--- config.mk ---
export PLATFORM = ihp-sg13g2
export DESIGN_NAME = spi_apb_fifo_if_flat
export DESIGN_NICKNAME = d
export VERILOG_FILES = /design/src/rtl/spi_apb_fifo_if_if.sv /design/src/rtl/spi_apb_fifo_if.sv /design/src/flat_wrapper.sv
export SDC_FILE = /design/constraint.sdc
export NUM_CORES = 1
export LEC_CHECK = 0
export BUFFER_PORTS_ARGS = -buffer_cell sg13g2_buf_2
export CORE_UTILIZATION = 53
export CTS_CLUSTER_DIAMETER = 30
export DETAILED_ROUTE_END_ITERATION = 10
export GPL_ROUTABILITY_DRIVEN = 0
export PLACE_DENSITY = 0.78
export SLEW_MARGIN = 40
export SYNTH_ARGS = -nofsm -noshare
export SYNTH_HDL_FRONTEND = slang
export SYNTH_SLANG_ARGS = --single-unit
--- constraint.sdc ---
create_clock -name PCLK -period 1.18 [get_ports PCLK]
set_clock_uncertainty 0.1 [all_clocks]
set_input_delay 0 -clock PCLK [delete_from_list [all_inputs] [get_ports PCLK]]
set_output_delay 0 -clock PCLK [all_outputs]
set_load 0.005 [all_outputs]
--- src/rtl/spi_apb_fifo_if_if.sv ---
// spi_apb_fifo_if_if: APB3 bus bundle (PSEL/PENABLE/PWRITE/PADDR/PWDATA in, PRDATA/PREADY/PSLVERR out) with master/slave views
interface spi_apb_fifo_if_if #(parameter int DATA_W = 8);
  logic              PSEL_i;
  logic              PENABLE_i;
  logic              PWRITE_i;
  logic [2:0]        PADDR_i;
  logic [DATA_W-1:0] PWDATA_i;
  logic [DATA_W-1:0] PRDATA_o;
  logic              PREADY_o;
  logic              PSLVERR_o;
  modport master(output PSEL_i, PENABLE_i, PWRITE_i, PADDR_i, PWDATA_i, input PRDATA_o, PREADY_o, PSLVERR_o);
  modport slave(input PSEL_i, PENABLE_i, PWRITE_i, PADDR_i, PWDATA_i, output PRDATA_o, PREADY_o, PSLVERR_o);
endinterface

--- src/rtl/spi_apb_fifo_if.sv ---
// spi_apb_fifo_if: APB3 register file (CR1/CR2/BR/SR/DR) with TX/RX FIFOs, mode FSM and irq; ports: PCLK, PRESET_n, apb (slave), CR1/BR field outputs, spi_mode_o, TX/RX shifter handshake, ss_i, irq_o
module spi_apb_fifo_if #(
  parameter int DATA_W     = 8,
  parameter int FIFO_DEPTH = 4
) (
  input  logic                 PCLK,
  input  logic                 PRESET_n,
  spi_apb_fifo_if_if.slave     apb,
  output logic                 mstr_o,
  output logic                 cpol_o,
  output logic                 cpha_o,
  output logic                 lsbfe_o,
  output logic [2:0]           sppr_o,
  output logic [2:0]           spr_o,
  output logic [1:0]           spi_mode_o,
  output logic [DATA_W-1:0]    tx_data_o,
  output logic                 tx_valid_o,
  input  logic                 tx_ready_i,
  input  logic [DATA_W-1:0]    rx_data_i,
  input  logic                 rx_valid_i,
  input  logic                 ss_i,
  output logic                 irq_o
);
  localparam int AW = $clog2(FIFO_DEPTH);
  typedef enum logic [1:0] {IDLE, SETUP, ACCESS} apb_st_t;
  typedef enum logic [1:0] {RUN = 2'b00, WAIT = 2'b01, STOP = 2'b10} mode_t;
  apb_st_t           r_apb;
  mode_t             r_mode;
  logic [7:0]        r_cr1, r_cr2, r_br;
  logic              r_ovr;
  logic [DATA_W-1:0] r_tx_mem [FIFO_DEPTH];
  logic [DATA_W-1:0] r_rx_mem [FIFO_DEPTH];
  logic [AW:0]       r_tx_wp, r_tx_rp, r_rx_wp, r_rx_rp;
  logic w_acc, w_dr, w_err, w_wr, w_rd;
  logic w_tx_empty, w_tx_full, w_rx_empty, w_rx_full;
  logic w_tx_push, w_tx_pop, w_rx_push, w_rx_pop, w_rx_on;
  logic w_ovr_set, w_ovr_clr, w_modf;
  logic [7:0] w_sr, w_reg;
  assign w_acc      = r_apb == ACCESS;
  assign w_dr       = apb.PADDR_i == 3'd4;
  assign w_tx_empty = r_tx_wp == r_tx_rp;
  assign w_tx_full  = (r_tx_wp[AW] != r_tx_rp[AW]) && (r_tx_wp[AW-1:0] == r_tx_rp[AW-1:0]);
  assign w_rx_empty = r_rx_wp == r_rx_rp;
  assign w_rx_full  = (r_rx_wp[AW] != r_rx_rp[AW]) && (r_rx_wp[AW-1:0] == r_rx_rp[AW-1:0]);
  // An erroring access is masked out of w_wr/w_rd so it cannot touch any state.
  assign w_err = w_acc & ((apb.PADDR_i > 3'd4) | (w_dr & apb.PWRITE_i & w_tx_full) | (w_dr & !apb.PWRITE_i & w_rx_empty));
  assign w_wr  = w_acc & apb.PWRITE_i & !w_err;
  assign w_rd  = w_acc & !apb.PWRITE_i & !w_err;
  assign w_tx_push = w_wr & w_dr;
  assign w_rx_pop  = w_rd & w_dr;
  assign tx_valid_o = !w_tx_empty & (r_mode != STOP);
  assign tx_data_o  = r_tx_mem[r_tx_rp[AW-1:0]];
  assign w_tx_pop   = tx_valid_o & tx_ready_i;
  // A full RX FIFO still accepts a word when the same cycle pops one.
  assign w_rx_on   = rx_valid_i & (r_mode != STOP);
  assign w_rx_push = w_rx_on & (!w_rx_full | w_rx_pop);
  assign w_ovr_set = w_rx_on & w_rx_full & !w_rx_pop;
  assign w_ovr_clr = w_wr & (apb.PADDR_i == 3'd3) & apb.PWDATA_i[6];
  assign w_modf    = !ss_i & r_cr1[4] & r_cr2[4] & !r_cr1[1];
  assign w_sr  = {!w_rx_empty, r_ovr, w_tx_empty, w_modf, w_tx_full, w_rx_full, 2'b00};
  assign w_reg = apb.PADDR_i == 3'd0 ? r_cr1 :
                 apb.PADDR_i == 3'd1 ? r_cr2 :
                 apb.PADDR_i == 3'd2 ? r_br  :
                 apb.PADDR_i == 3'd3 ? w_sr  : 8'h00;
  assign apb.PRDATA_o  = !w_rd ? '0 : w_dr ? r_rx_mem[r_rx_rp[AW-1:0]] : DATA_W'(w_reg);
  assign apb.PREADY_o  = w_acc;
  assign apb.PSLVERR_o = w_err;
  assign mstr_o     = r_cr1[4];
  assign cpol_o     = r_cr1[3];
  assign cpha_o     = r_cr1[2];
  assign lsbfe_o    = r_cr1[0];
  assign sppr_o     = r_br[6:4];
  assign spr_o      = r_br[2:0];
  assign spi_mode_o = r_mode;
  assign irq_o      = (r_cr1[7] & (!w_rx_empty | w_modf | r_ovr)) | (r_cr1[5] & w_tx_empty);
  always_ff @(posedge PCLK or negedge PRESET_n) begin
    if (!PRESET_n) begin
      r_apb   <= IDLE;
      r_mode  <= RUN;
      r_cr1   <= 8'h04;
      r_cr2   <= 8'h00;
      r_br    <= 8'h00;
      r_ovr   <= 1'b0;
      r_tx_wp <= '0;
      r_tx_rp <= '0;
      r_rx_wp <= '0;
      r_rx_rp <= '0;
    end else begin
      case (r_apb)
        IDLE:    r_apb <= (apb.PSEL_i & !apb.PENABLE_i) ? SETUP : IDLE;
        SETUP:   r_apb <= !apb.PSEL_i ? IDLE : apb.PENABLE_i ? ACCESS : SETUP;
        ACCESS:  r_apb <= apb.PSEL_i ? SETUP : IDLE;
        default: r_apb <= IDLE;
      endcase
      case (r_mode)
        RUN:     r_mode <= !r_cr1[6] ? WAIT : RUN;
        WAIT:    r_mode <= r_cr1[6] ? RUN : r_cr2[1] ? STOP : WAIT;
        STOP:    r_mode <= r_cr1[6] ? RUN : !r_cr2[1] ? WAIT : STOP;
        default: r_mode <= RUN;
      endcase
      if (w_wr && apb.PADDR_i == 3'd0) r_cr1 <= apb.PWDATA_i[7:0];
      if (w_wr && apb.PADDR_i == 3'd1) r_cr2 <= apb.PWDATA_i[7:0] & 8'h1B;
      if (w_wr && apb.PADDR_i == 3'd2) r_br  <= apb.PWDATA_i[7:0] & 8'h77;
      r_ovr <= w_ovr_set | (r_ovr & !w_ovr_clr);
      if (w_tx_push) r_tx_wp <= r_tx_wp + (AW+1)'(1);
      if (w_tx_pop)  r_tx_rp <= r_tx_rp + (AW+1)'(1);
      if (w_rx_push) r_rx_wp <= r_rx_wp + (AW+1)'(1);
      if (w_rx_pop)  r_rx_rp <= r_rx_rp + (AW+1)'(1);
    end
  end
  always_ff @(posedge PCLK) begin
    if (w_tx_push) r_tx_mem[r_tx_wp[AW-1:0]] <= apb.PWDATA_i;
    if (w_rx_push) r_rx_mem[r_rx_wp[AW-1:0]] <= rx_data_i;
  end
endmodule

--- src/flat_wrapper.sv ---
// flat-port wrapper written by rule: the top's interface ports become plain ports
module spi_apb_fifo_if_flat 
#(
  parameter int DATA_W     = 8,
  parameter int FIFO_DEPTH = 4
)
  (PCLK, PRESET_n, mstr_o, cpol_o, cpha_o, lsbfe_o, sppr_o, spr_o, spi_mode_o, tx_data_o, tx_valid_o, tx_ready_i, rx_data_i, rx_valid_i, ss_i, irq_o, apb_PSEL_i, apb_PENABLE_i, apb_PWRITE_i, apb_PADDR_i, apb_PWDATA_i, apb_PRDATA_o, apb_PREADY_o, apb_PSLVERR_o);
  spi_apb_fifo_if_if #(.DATA_W(DATA_W)) apb_i ();
  input  logic PCLK;
  input  logic PRESET_n;
  output logic mstr_o;
  output logic cpol_o;
  output logic cpha_o;
  output logic lsbfe_o;
  output logic [2:0] sppr_o;
  output logic [2:0] spr_o;
  output logic [1:0] spi_mode_o;
  output logic [DATA_W-1:0] tx_data_o;
  output logic tx_valid_o;
  input  logic tx_ready_i;
  input  logic [DATA_W-1:0] rx_data_i;
  input  logic rx_valid_i;
  input  logic ss_i;
  output logic irq_o;
  input wire logic [$bits(apb_i.PSEL_i)-1:0] apb_PSEL_i;
  input wire logic [$bits(apb_i.PENABLE_i)-1:0] apb_PENABLE_i;
  input wire logic [$bits(apb_i.PWRITE_i)-1:0] apb_PWRITE_i;
  input wire logic [$bits(apb_i.PADDR_i)-1:0] apb_PADDR_i;
  input wire logic [$bits(apb_i.PWDATA_i)-1:0] apb_PWDATA_i;
  output wire logic [$bits(apb_i.PRDATA_o)-1:0] apb_PRDATA_o;
  output wire logic [$bits(apb_i.PREADY_o)-1:0] apb_PREADY_o;
  output wire logic [$bits(apb_i.PSLVERR_o)-1:0] apb_PSLVERR_o;
  assign apb_i.PSEL_i = apb_PSEL_i;
  assign apb_i.PENABLE_i = apb_PENABLE_i;
  assign apb_i.PWRITE_i = apb_PWRITE_i;
  assign apb_i.PADDR_i = apb_PADDR_i;
  assign apb_i.PWDATA_i = apb_PWDATA_i;
  assign apb_PRDATA_o = apb_i.PRDATA_o;
  assign apb_PREADY_o = apb_i.PREADY_o;
  assign apb_PSLVERR_o = apb_i.PSLVERR_o;
  spi_apb_fifo_if #(.DATA_W(DATA_W), .FIFO_DEPTH(FIFO_DEPTH)) u_core (.PCLK(PCLK), .PRESET_n(PRESET_n), .apb(apb_i), .mstr_o(mstr_o), .cpol_o(cpol_o), .cpha_o(cpha_o), .lsbfe_o(lsbfe_o), .sppr_o(sppr_o), .spr_o(spr_o), .spi_mode_o(spi_mode_o), .tx_data_o(tx_data_o), .tx_valid_o(tx_valid_o), .tx_ready_i(tx_ready_i), .rx_data_i(rx_data_i), .rx_valid_i(rx_valid_i), .ss_i(ss_i), .irq_o(irq_o));
endmodule
==> results of run 1 <==
-- final timing paths --
path,startpoint,endpoint,cells after the start
max,u_core.r_rx_rp[0],apb_PRDATA_o[2],7
min in group asynchronous,PRESET_n,u_core.r_rx_wp[2],2
min reg2reg,u_core.r_cr1[6],u_core.spi_mode_o[0],1
min,apb_PWRITE_i,u_core.r_cr1[2],5
max reg2reg,u_core.r_apb[0],u_core.r_rx_mem[0][7],8
max in group asynchronous,PRESET_n,u_core.r_cr2[0],4
-- flip-flops by register name, summed over array words and instances (netlist names), 4 cells and up --
register,count
u_core.r_cr2,4
u_core.r_cr1,8
u_core.r_tx_mem,32
u_core.r_rx_mem,32
u_core.r_br,6
-- layout make-up --
cell class | instances | area [um^2] | area share, %
inverters | 20 | 109 | 0.848
multi-input cells | 317 | 4280 | 33.3
tie cells | 64 | 464 | 3.62
clock inverters | 13 | 70.8 | 0.551
flip-flops and latches | 99 | 4870 | 37.9
repair buffers | 225 | 2650 | 20.7
clock buffers | 17 | 392 | 3.05
-- cell families (layout without fill, tap and decap cells) --
logic type	count (synthesis)	count (layout)	share of synthesized area [%]
simple gates	112	112	11.9
compound gates	107	107	10.6
flops	99	99	50.5
mux	80	80	18.0
buf+inv	71	275	6.21
xor+xnor	18	18	2.72
other cells	1	64	0.0755
-- placed cells by master, fill, tap and decap left out, drive strengths merged --
master       count
a21o             1
a21oi           14
a221oi           7
a22oi            3
and2             3
and3             2
and4            18
buf            217
dfrbpq          99
dlygate4sd3     25
inv             33
mux2            66
mux4            14
nand2           12
nand2b           6
nand3           15
nand3b           4
nand4           10
nor2            15
nor2b            6
nor3            10
nor4            10
o21ai           82
or2              1
tiehi           64
xnor2           14
xor2             4
-- cell usage after synthesis --
cell type / count / area share, %
nand3_1: 15 / 1.4
nor2_2: 5 / 0.57
xor2_1: 4 / 0.60
a21oi_1: 14 / 1.3
nor2b_1: 6 / 0.57
and3_1: 2 / 0.26
tiehi: 1 / 0.076
a221oi_1: 7 / 1.1
buf_8: 1 / 0.25
nand3b_1: 4 / 0.53
buf_2: 12 / 1.1
mux2_1: 66 / 12
buf_4: 11 / 1.7
nor2_1: 10 / 0.76
and4_1: 18 / 2.7
mux4_1: 14 / 5.5
dfrbpq_1: 99 / 50
nor4_1: 10 / 1.1
buf_1: 27 / 2.0
xnor2_1: 14 / 2.1
nand2_1: 12 / 0.91
nor3_1: 9 / 0.85
nand2b_1: 6 / 0.57
nor3_2: 1 / 0.17
inv_1: 20 / 1.1
nand4_1: 10 / 1.1
a21o_1: 1 / 0.13
or2_1: 1 / 0.094
o21ai_1: 82 / 7.7
and2_1: 3 / 0.28
a22oi_1: 3 / 0.34
-- per-layer routing --
metal | wire, um | track usage, % | up-vias
Metal2 | 11400 | 25.4 | 2141
Metal4 | 1050 | 0.111 | 2
Metal5 | 7 | 0 | -
Metal1 | - | - | 2320
Metal3 | 8070 | 13.7 | 177
-- critical path, stage by stage (launching register included) --
cell and delay [ns]:
dfrbpq_2 0.21, buf_8 0.10, buf_16 0.07, nand3b_1 0.17
a21oi_2 0.11, nor2_1 0.06, a221oi_1 0.14, buf_2 0.12
-- metrics by stage --
step                cell area (um^2)  utilization, %  setup WS [ns]  hold WS, ns
floorplan                      10100               -         0.0146      -0.0186
global placement               10900            61.5        -0.0428       0.0645
detailed placement             10900            61.5        -0.0833       0.0856
CTS                            12400            69.6         -0.193      0.00736
global route                   12800            72.2         -0.321       0.0195
finish                         12800            72.2         -0.223       0.0305
-- repair_timing --
action / in CTS / in global routing
gates resized for setup: 68 / 54
pin swaps: 53 / 45
endpoints found under the setup margin: 63 / 105
hold buffers: 25 / 0
endpoints found under the hold margin: 108 / 0
setup buffers: 55 / 27
-- report_power, final --
part	total (mW)	internal, mW	switching (mW)
clock network	1.94	1.06	0.885
registers	5.85	5.54	0.308
logic	2.82	1.56	1.26
total	10.6	8.15	2.45
==> key figures, run 1 <==
Route
  – Vias: 4,640
  – Routed WL: 20.5 mm
  – DRC errors left: 0
  – WL per Instance: 27.2 um
  – Detailed Route Iter0 Violations: 388
  – Vias per cell: 6.15
  – Final ANT Viol Nets: 0
  – First-pass iteration count of the detailed router: 4

Die
  – Die ar.: 0.0288 mm^2
  – # IOs: 59
  – Initial cell density of the core: 54.1%
  – FP Rows: 35
  – Die Width: 170 um
  – Tap Count: 0
  – Total core area: 0.0178 mm^2
  – Die H: 170 um

Timing
  – Pins over their fanout limit: 1
  – Maximum clock frequency: 0.713 GHz
  – Worst setup margin: -0.223 ns
  – Measured slew at the worst slew-check pin: 0.232 ns
  – Final period demand of the worst path: 1.40 ns
  – Setup tns final: -8.03 ns
  – Final Cycle Share: 119%
  – Pins Over Slew Limit: 0
  – RSZ-0062 raised after global routing: yes
  – # setup viols final: 86
  – Slew margin rel.: 90.8%
  – Hold Fails Final Rpt: 0

Power
  – Total power: 10.6 mW
  – Pwr/cell area: 826 mW/mm^2
  – Leak: 421 nW
  – VDD IR-drop max: 6.82 mV

Synth
  – Syn Area/Cell: 19.7 um^2
  – Seq/Total Area, Yosys: 50.5%
  – Synthesized cell area: 0.00961 mm^2
  – Flops & latches, synth: 99
  – Yosys cell types: 31
  – Gate Count Post-Synth: 488
  – Number of synthesis warnings: 1

Finish
  – NumNets Final: 771
  – Non-filler instance count after layout: 755
  – Layout cell share with drive strength beyond 1: 24.4%
  – Area added between synthesis and finish: 33.6%
  – Diodes inserted: 0
  – Filler cells: 722

Clocking
  – Clock transition at path regs: 0.04 ns
  – H-tree depth: 4
  – Worst-Skew Late Latency: 0.34 ns
  – Root buf cell: buf_4
  – Clk sinks: 99
  – CTS tree: built
  – CTS Buffer Depth: 2
  – TritonCTS buffer count: 17

GRT
  – Vias in the first global route: 4,638
  – Largest net degree at the start of global routing: 17
  – Grt ovf: 0
  – Total track usage: 9.47%
  – Initial antenna violation count: 0
  – First-pass GRT wire length: 31.2 mm

Setup path
  – Required time worst endpoint: 1.08 ns
  – CP Capture Type: output pin
  – R2R setup slack: -0.17 ns
  – Critical Path AT: 1.30 ns
  – Critical path class: reg -> out
  – Crit path launch type: flop
  – Crit Path Max Fanout: 4

Flow run
  – # Max-Cap Violations: 0

Status
  – Failing checks: fanout limit, setup timing
  – Outcome: finished with violations

Place
  – Placed Instances: 654
  – Final HPWL DP: 14.8 mm
  – IO Port Bufs: 58

Min path
  – Hold Crit Class: in -> reg
(Power assumes the default switching activity.)
==> run 2, diff against run 1 <==
- CORE_MARGIN: not set -> 22
- HOLD_SLACK_MARGIN: not set -> 0.05
==> run 2 against run 1 <==
The flow still finishes with violations (fanout limit, setup timing). Global-route usage fell by 0.62 points. Count of clock-buffer cells in the layout is the same. Die area grew 11%. Critical endpoint is now apb_PSLVERR_o. Design area up 0.38%. Worst setup slack got worse by 0.044 ns. Critical path depth unchanged. Critical path type unchanged.
==> key figures, run 2 (synthesis gave the netlist of run 1 again) <==
Power
  – Leak: 420 nW (-0.42%)
  – Pwr/cell area: 841 mW/mm^2 (+1.8%)
  – VDD IR-drop max: 8.62 mV (+26%)

GRT
  – Initial antenna violation count: 0 (unchanged)
  – Total track usage: 8.86% (-0.62 points)
  – Largest net degree at the start of global routing: 17 (unchanged)
  – Grt ovf: 0 (unchanged)
  – First-pass GRT wire length: 31.9 mm (+2.3%)
  – Vias in the first global route: 4,556 (-1.8%)

Setup path
  – Critical path class: reg -> out
  – Required time worst endpoint: 1.08 ns (about the same)
  – Critical Path AT: 1.35 ns (+0.05 ns)
  – CP bufs+invs: 3 (unchanged)
  – Worst path max stage delay: 0.20 ns (about the same)
  – CP max stage cell: dfrbpq_2
  – Kind of cell adding the most delay to the critical path: buffers and inverters
  – Crit-path most repeated cell: buf_2
  – R2R setup slack: -0.13 ns (+0.04 ns)
  – CP Capture Type: output pin
  – Cells along the critical path: xnor2_1, buf_1, nand3_1, buf_2, mux2_1, a21oi_2, buf_2
  – Worst Reg2Reg Path Length in Cells: 8 (unchanged)
  – Crit path launch type: flop
  – RR Startpoint: u_core.r_rx_rp[1]
  – Crit Path Max Fanout: 4 (unchanged)
  – R2R Path End: u_core.r_rx_mem[3][5]

Route
  – Routed length on Metal4: 1.28 mm (+22%)
  – Final ANT Viol Nets: 0 (unchanged)
  – Detailed Route Iter0 Violations: 282 (-27%)
  – Top layer in use: Metal5
  – Routed WL: 21.2 mm (+3.4%)
  – DR WL Metal3: 8.20 mm (+1.7%)
  – First-pass iteration count of the detailed router: 4 (unchanged)
  – DRC errors left: 0 (unchanged)
  – Vias: 4,612 (-0.60%)
  – Routed Metal2 length: 11.7 mm (+2.9%)
  – WL per Instance: 28.5 um (+5.0%)
  – Vias per cell: 6.20 (+0.87%)

Finish
  – Layout cell share with drive strength beyond 1: 24.3% (-0.043 points)
  – Register Area: 0.00487 mm^2 (about the same)
  – Filler cells: 725 (+0.42%)
  – Area added between synthesis and finish: 34.1%
  – NumNets Final: 760 (-1.4%)
  – Most frequent cells in the layout: 86 x dfrbpq_1, 82 x o21ai_1, 77 x buf_2, 66 x mux2_1, 66 x buf_1
  – Final Util: 72.5% (+0.28 points)
  – Most common cell after layout, fill and taps aside: dfrbpq_1
  – Diodes inserted: 0 (unchanged)
  – Multi-input logic area: 0.00428 mm^2 (unchanged)

Clocking
  – Worst-Skew Late Latency: 0.33 ns (about the same)
  – H-tree depth: 4 (unchanged)
  – Clk sinks: 99 (unchanged)
  – Root buf cell: buf_4
  – Clock transition at path regs: 0.04 ns (about the same)
  – CTS Buffer Depth: 2 (unchanged)
  – CTS tree: built
  – TritonCTS buffer count: 17 (unchanged)

Timing
  – Final period demand of the worst path: 1.45 ns (+0.0435 ns)
  – Worst setup margin: -0.267 ns (-0.0435 ns)
  – Pins over their fanout limit: 1 (unchanged)
  – Measured slew at the worst slew-check pin: 0.253 ns (+0.0209 ns)
  – Setup tns final: -7.51 ns (+0.525 ns)
  – Maximum clock frequency: 0.691 GHz (-3.0%)
  – RSZ-0062 raised after global routing: yes
  – Hold Fails Final Rpt: 0 (unchanged)
  – Slew margin rel.: 89.9% (-0.83 points)
  – Final Cycle Share: 123% (+3.7 points)
  – # setup viols final: 82 (-4.7%)
  – Pins Over Slew Limit: 0 (unchanged)

Die
  – Die ar.: 0.0319 mm^2 (+11%)
  – Die Width: 179 um (+5.3%)
  – Tap Count: 0 (unchanged)
  – # IOs: 59 (unchanged)
  – Total core area: 0.0178 mm^2 (unchanged)
  – FP Rows: 35 (unchanged)
  – Die H: 179 um (+5.3%)
  – Initial cell density of the core: 54.1% (unchanged)

Status
  – Failing checks: fanout limit, setup timing
  – Outcome: finished with violations

Min path
  – Hold depth: 7 (+2)
  – Hold Crit Class: in -> reg
  – Hold EP: u_core.r_rx_wp[0]
  – Hold Crit Start: apb_PADDR_i[0]

Place
  – Final HPWL DP: 15.1 mm (+2.0%)
  – IO Port Bufs: 58 (unchanged)

Flow run
  – # Max-Cap Violations: 0 (unchanged)
==> run 2: metal layers <==
layer / up-vias / GRT usage (%)
Metal5: - / 0
Metal4: 2 / 0.145
Metal3: 178 / 12.2
Metal2: 2133 / 24.7
Metal1: 2299 / -
==> run 2: final cells by class <==
| class | count | area share (%) |
|---|---|---|
| multi-input combinational | 317 | 33.2 |
| inverter | 20 | 0.845 |
| clock buffer | 17 | 3.04 |
| timing repair buffer | 214 | 20.9 |
| tie | 64 | 3.60 |
| sequential | 99 | 37.8 |
| clock inverter | 13 | 0.549 |
==> run 2: report_power, final <==
part           internal [mW]  switching (mW)
Combinational           1.78            1.31
Clock                   1.06           0.856
Sequential              5.54           0.300
Total                   8.37            2.46
==> run 2: worst max path at each step <==
stage / startpoint / to / slack, ns / depth (start not counted)
after floorplan: u_core.r_apb[1] / u_core.r_rx_mem[1][2] / 0.01 / 6
after global placement: u_core.r_apb[1] / u_core.r_rx_mem[2][1] / -0.03 / 6
after detailed placement: u_core.r_apb[1] / u_core.r_rx_mem[0][1] / -0.06 / 6
after global routing: u_core.r_rx_rp[0] / apb_PRDATA_o[3] / -0.35 / 6
final: u_core.r_rx_rp[0] / apb_PSLVERR_o / -0.27 / 7
after CTS: u_core.r_rx_rp[0] / apb_PRDATA_o[3] / -0.23 / 5
==> run 2: worst reg2reg max path: stages (launching register included) <==
cell	delay, ns
dfrbpq_2	0.20
xnor2_1	0.14
buf_2	0.13
buf_1	0.09
nand3_1	0.13
buf_8	0.14
buf_16	0.08
o21ai_1	0.10
o21ai_1	0.08
==> run 2: repair_timing <==
| item | in CTS | in global routing |
|---|---|---|
| setup buffers | 31 | 22 |
| hold buffers | 26 | 0 |
| pin swaps | 44 | 48 |
| gates resized for setup | 64 | 57 |
| setup endpoints to repair | 85 | 99 |
| endpoints found under the hold margin | 116 | 0 |
==> run 2: per-stage QoR <==
stage,hold slack [ns],instances,worst slack [ns],total power [mW],instance area [um^2]
5_1_grt,0.122,744,-0.349,11.3,12900
6_report,0.125,744,-0.267,10.8,12900
2_1_floorplan,-0.0186,551,0.0146,7.39,10100
3_5_place_dp,0.101,649,-0.0626,8.11,11000
3_3_place_gp,0.0834,649,-0.0318,8.01,11000
4_1_cts,0.0700,731,-0.234,10.4,12400
==> run 3, diff against run 2 <==
- RECOVER_POWER: not set -> 25
==> run 3 against run 2 <==
The run still ends with fanout limit, setup timing unresolved. Clock power about the same. Via count about the same. Critical path depth unchanged. Count of clock-buffer cells in the layout unchanged. Critical path type unchanged. Critical endpoint unchanged.
==> key figures, run 3 (synthesis gave the netlist of run 1 again) <==
Power
  – Total power: 10.8 mW (about the same)
  – Reg power frac: 53.9% (about the same)
  – Leak: 420 nW (about the same)
  – Switching part of the total power: 22.8% (+0.068 points)
  – Gate power share: 28.5% (about the same)
  – Clock power share: 17.7% (about the same)
  – Internal power: 8.37 mW (about the same)
  – Pwr/cell area: 842 mW/mm^2 (about the same)
  – Net Switching: 2.47 mW (+0.38%)
  – VDD IR-drop max: 8.63 mV (+0.18%)

Timing
  – Final period demand of the worst path: 1.45 ns (+0.00580 ns)
  – Worst setup margin: -0.272 ns (-0.00580 ns)
  – Measured slew at the worst slew-check pin: 0.257 ns (+0.00432 ns)
  – # setup viols final: 83 (+1.2%)
  – Fin Hold WS: 0.127 ns (+0.00214 ns)
  – Maximum clock frequency: 0.689 GHz (-0.40%)
  – Setup tns final: -7.67 ns (-0.166 ns)
  – Pins Over Slew Limit: 0 (unchanged)
  – RSZ-0062 raised after global routing: yes
  – Pins over their fanout limit: 1 (unchanged)
  – Hold Fails Final Rpt: 0 (unchanged)
  – Final Cycle Share: 123% (+0.49 points)
  – Slew margin rel.: 89.8% (-0.17 points)

Die
  – Total core area: 0.0178 mm^2 (unchanged)
  – # IOs: 59 (unchanged)
  – FP Rows: 35 (unchanged)
  – Die H: 179 um (unchanged)
  – Die ar.: 0.0319 mm^2 (unchanged)
  – Initial cell density of the core: 54.1% (unchanged)
  – Tap Count: 0 (unchanged)
  – Die Width: 179 um (unchanged)

Clocking
  – H-tree depth: 4 (unchanged)
  – TritonCTS buffer count: 17 (unchanged)
  – Worst-Skew Late Latency: 0.33 ns (about the same)
  – Clk sinks: 99 (unchanged)
  – Clock transition at path regs: 0.04 ns (about the same)
  – CTS Buffer Depth: 2 (unchanged)
  – Root buf cell: buf_4
  – CTS tree: built

Place
  – Final HPWL DP: 15.1 mm (unchanged)
  – IO Port Bufs: 58 (unchanged)

Setup path
  – Required time worst endpoint: 1.08 ns (about the same)
  – Crit Path Max Fanout: 4 (unchanged)
  – R2R setup slack: -0.15 ns (-0.02 ns)
  – Crit path launch type: flop
  – Critical path class: reg -> out
  – CP Capture Type: output pin
  – Critical Path AT: 1.35 ns (about the same)
  – Worst Reg2Reg Path Length in Cells: 8 (unchanged)

GRT
  – Grt ovf: 0 (unchanged)
  – Vias in the first global route: 4,556 (unchanged)
  – Initial antenna violation count: 0 (unchanged)
  – Largest net degree at the start of global routing: 17 (unchanged)
  – Total track usage: 8.86% (unchanged)
  – First-pass GRT wire length: 31.9 mm (unchanged)

Min path
  – Hold depth: 6 (-1)
  – Hold Crit Class: in -> reg

Flow run
  – # Max-Cap Violations: 0 (unchanged)

Status
  – Failing checks: fanout limit, setup timing
  – Outcome: finished with violations

Finish
  – NumNets Final: 760 (unchanged)
  – Most common cell after layout, fill and taps aside: dfrbpq_1
  – Layout cell share with drive strength beyond 1: 24.2% (-0.13 points)
  – Diodes inserted: 0 (unchanged)
  – Most frequent cells in the layout: 86 x dfrbpq_1, 82 x o21ai_1, 76 x buf_2, 67 x buf_1, 66 x mux2_1
  – Area added between synthesis and finish: 34.1% (about the same)

Route
  – DRC errors left: 0 (unchanged)
  – Vias per cell: 6.20 (about the same)
  – Routed WL: 21.3 mm (+0.20%)
  – Final ANT Viol Nets: 0 (unchanged)
  – Vias: 4,611 (-0.022%)
  – Detailed Route Iter0 Violations: 280 (-0.71%)
  – First-pass iteration count of the detailed router: 4 (unchanged)
  – WL per Instance: 28.6 um (+0.20%)
run 3: cell count changes in the layout (fill, tap and decap cells not counted):
cell and delta:
buf_2 -1, buf_1 +1
run 3: repair_timing:
action / CTS / global route
resized for setup: 64 / 57
endpoints found under the hold margin: 116 / 0
pin swaps: 44 / 48
hold buffers: 26 / 0
setup endpoints to repair: 85 / 99
setup buffers: 31 / 22
run 3: layer usage:
| layer | track usage [%] | vias up | wire, um |
|---|---|---|---|
| Metal1 | - | 2298 | - |
| Metal2 | 24.7 | 2155 | 12000 |
| Metal3 | 12.2 | 158 | 8220 |
| Metal4 | 0.145 | 0 | 1090 |
| Metal5 | 0 | - | 0 |
run 3: path summary, 6_finish.rpt:
path,to,startpoint
max,apb_PSLVERR_o,u_core.r_rx_rp[0]
min in group asynchronous,u_core.spi_mode_o[1],PRESET_n
max in group asynchronous,u_core.r_ovr,PRESET_n
min,u_core.r_tx_mem[0][0],apb_PWRITE_i
min reg2reg,u_core.r_rx_rp[2],u_core.r_rx_rp[2]
max reg2reg,u_core.r_rx_mem[3][5],u_core.r_rx_rp[1]
run 3: stage by stage:
stage | instances | setup slack (ns) | utilization, % | cell area, um^2
after detailed placement | 649 | -0.0626 | 61.6 | 11000
final | 744 | -0.272 | 72.5 | 12900
after CTS | 731 | -0.234 | 69.6 | 12400
after global placement | 649 | -0.0318 | 61.6 | 11000
after global routing | 744 | -0.349 | 72.5 | 12900
after floorplan | 551 | 0.0146 | - | 10100
run 3: worst max-delay path, stage by stage (launching register included):
cell      delay (ns)
dfrbpq_2        0.20
xnor2_1         0.15
buf_1           0.11
nand3_1         0.13
buf_2           0.12
mux2_1          0.12
a21oi_2         0.09
buf_2           0.10
run 3: power by group through the flow:
stage                     Sequential [mW]  Clock, mW  Combinational [mW]
final                                5.84       1.92                3.09
after global routing                 5.90       2.06                3.30
after CTS                            5.83       1.95                2.65
after detailed placement             5.87          0                2.24
after global placement               5.84          0                2.17
after floorplan                      5.74          0                1.65
run 3: final cells by class:
cell class	instances	area, um^2
timing repair buffer	214	2700
clock buffer	17	392
fill	725	4900
clock inverter	13	70.8
tie	64	464
sequential	99	4870
inverter	20	109
multi-input combinational	317	4280
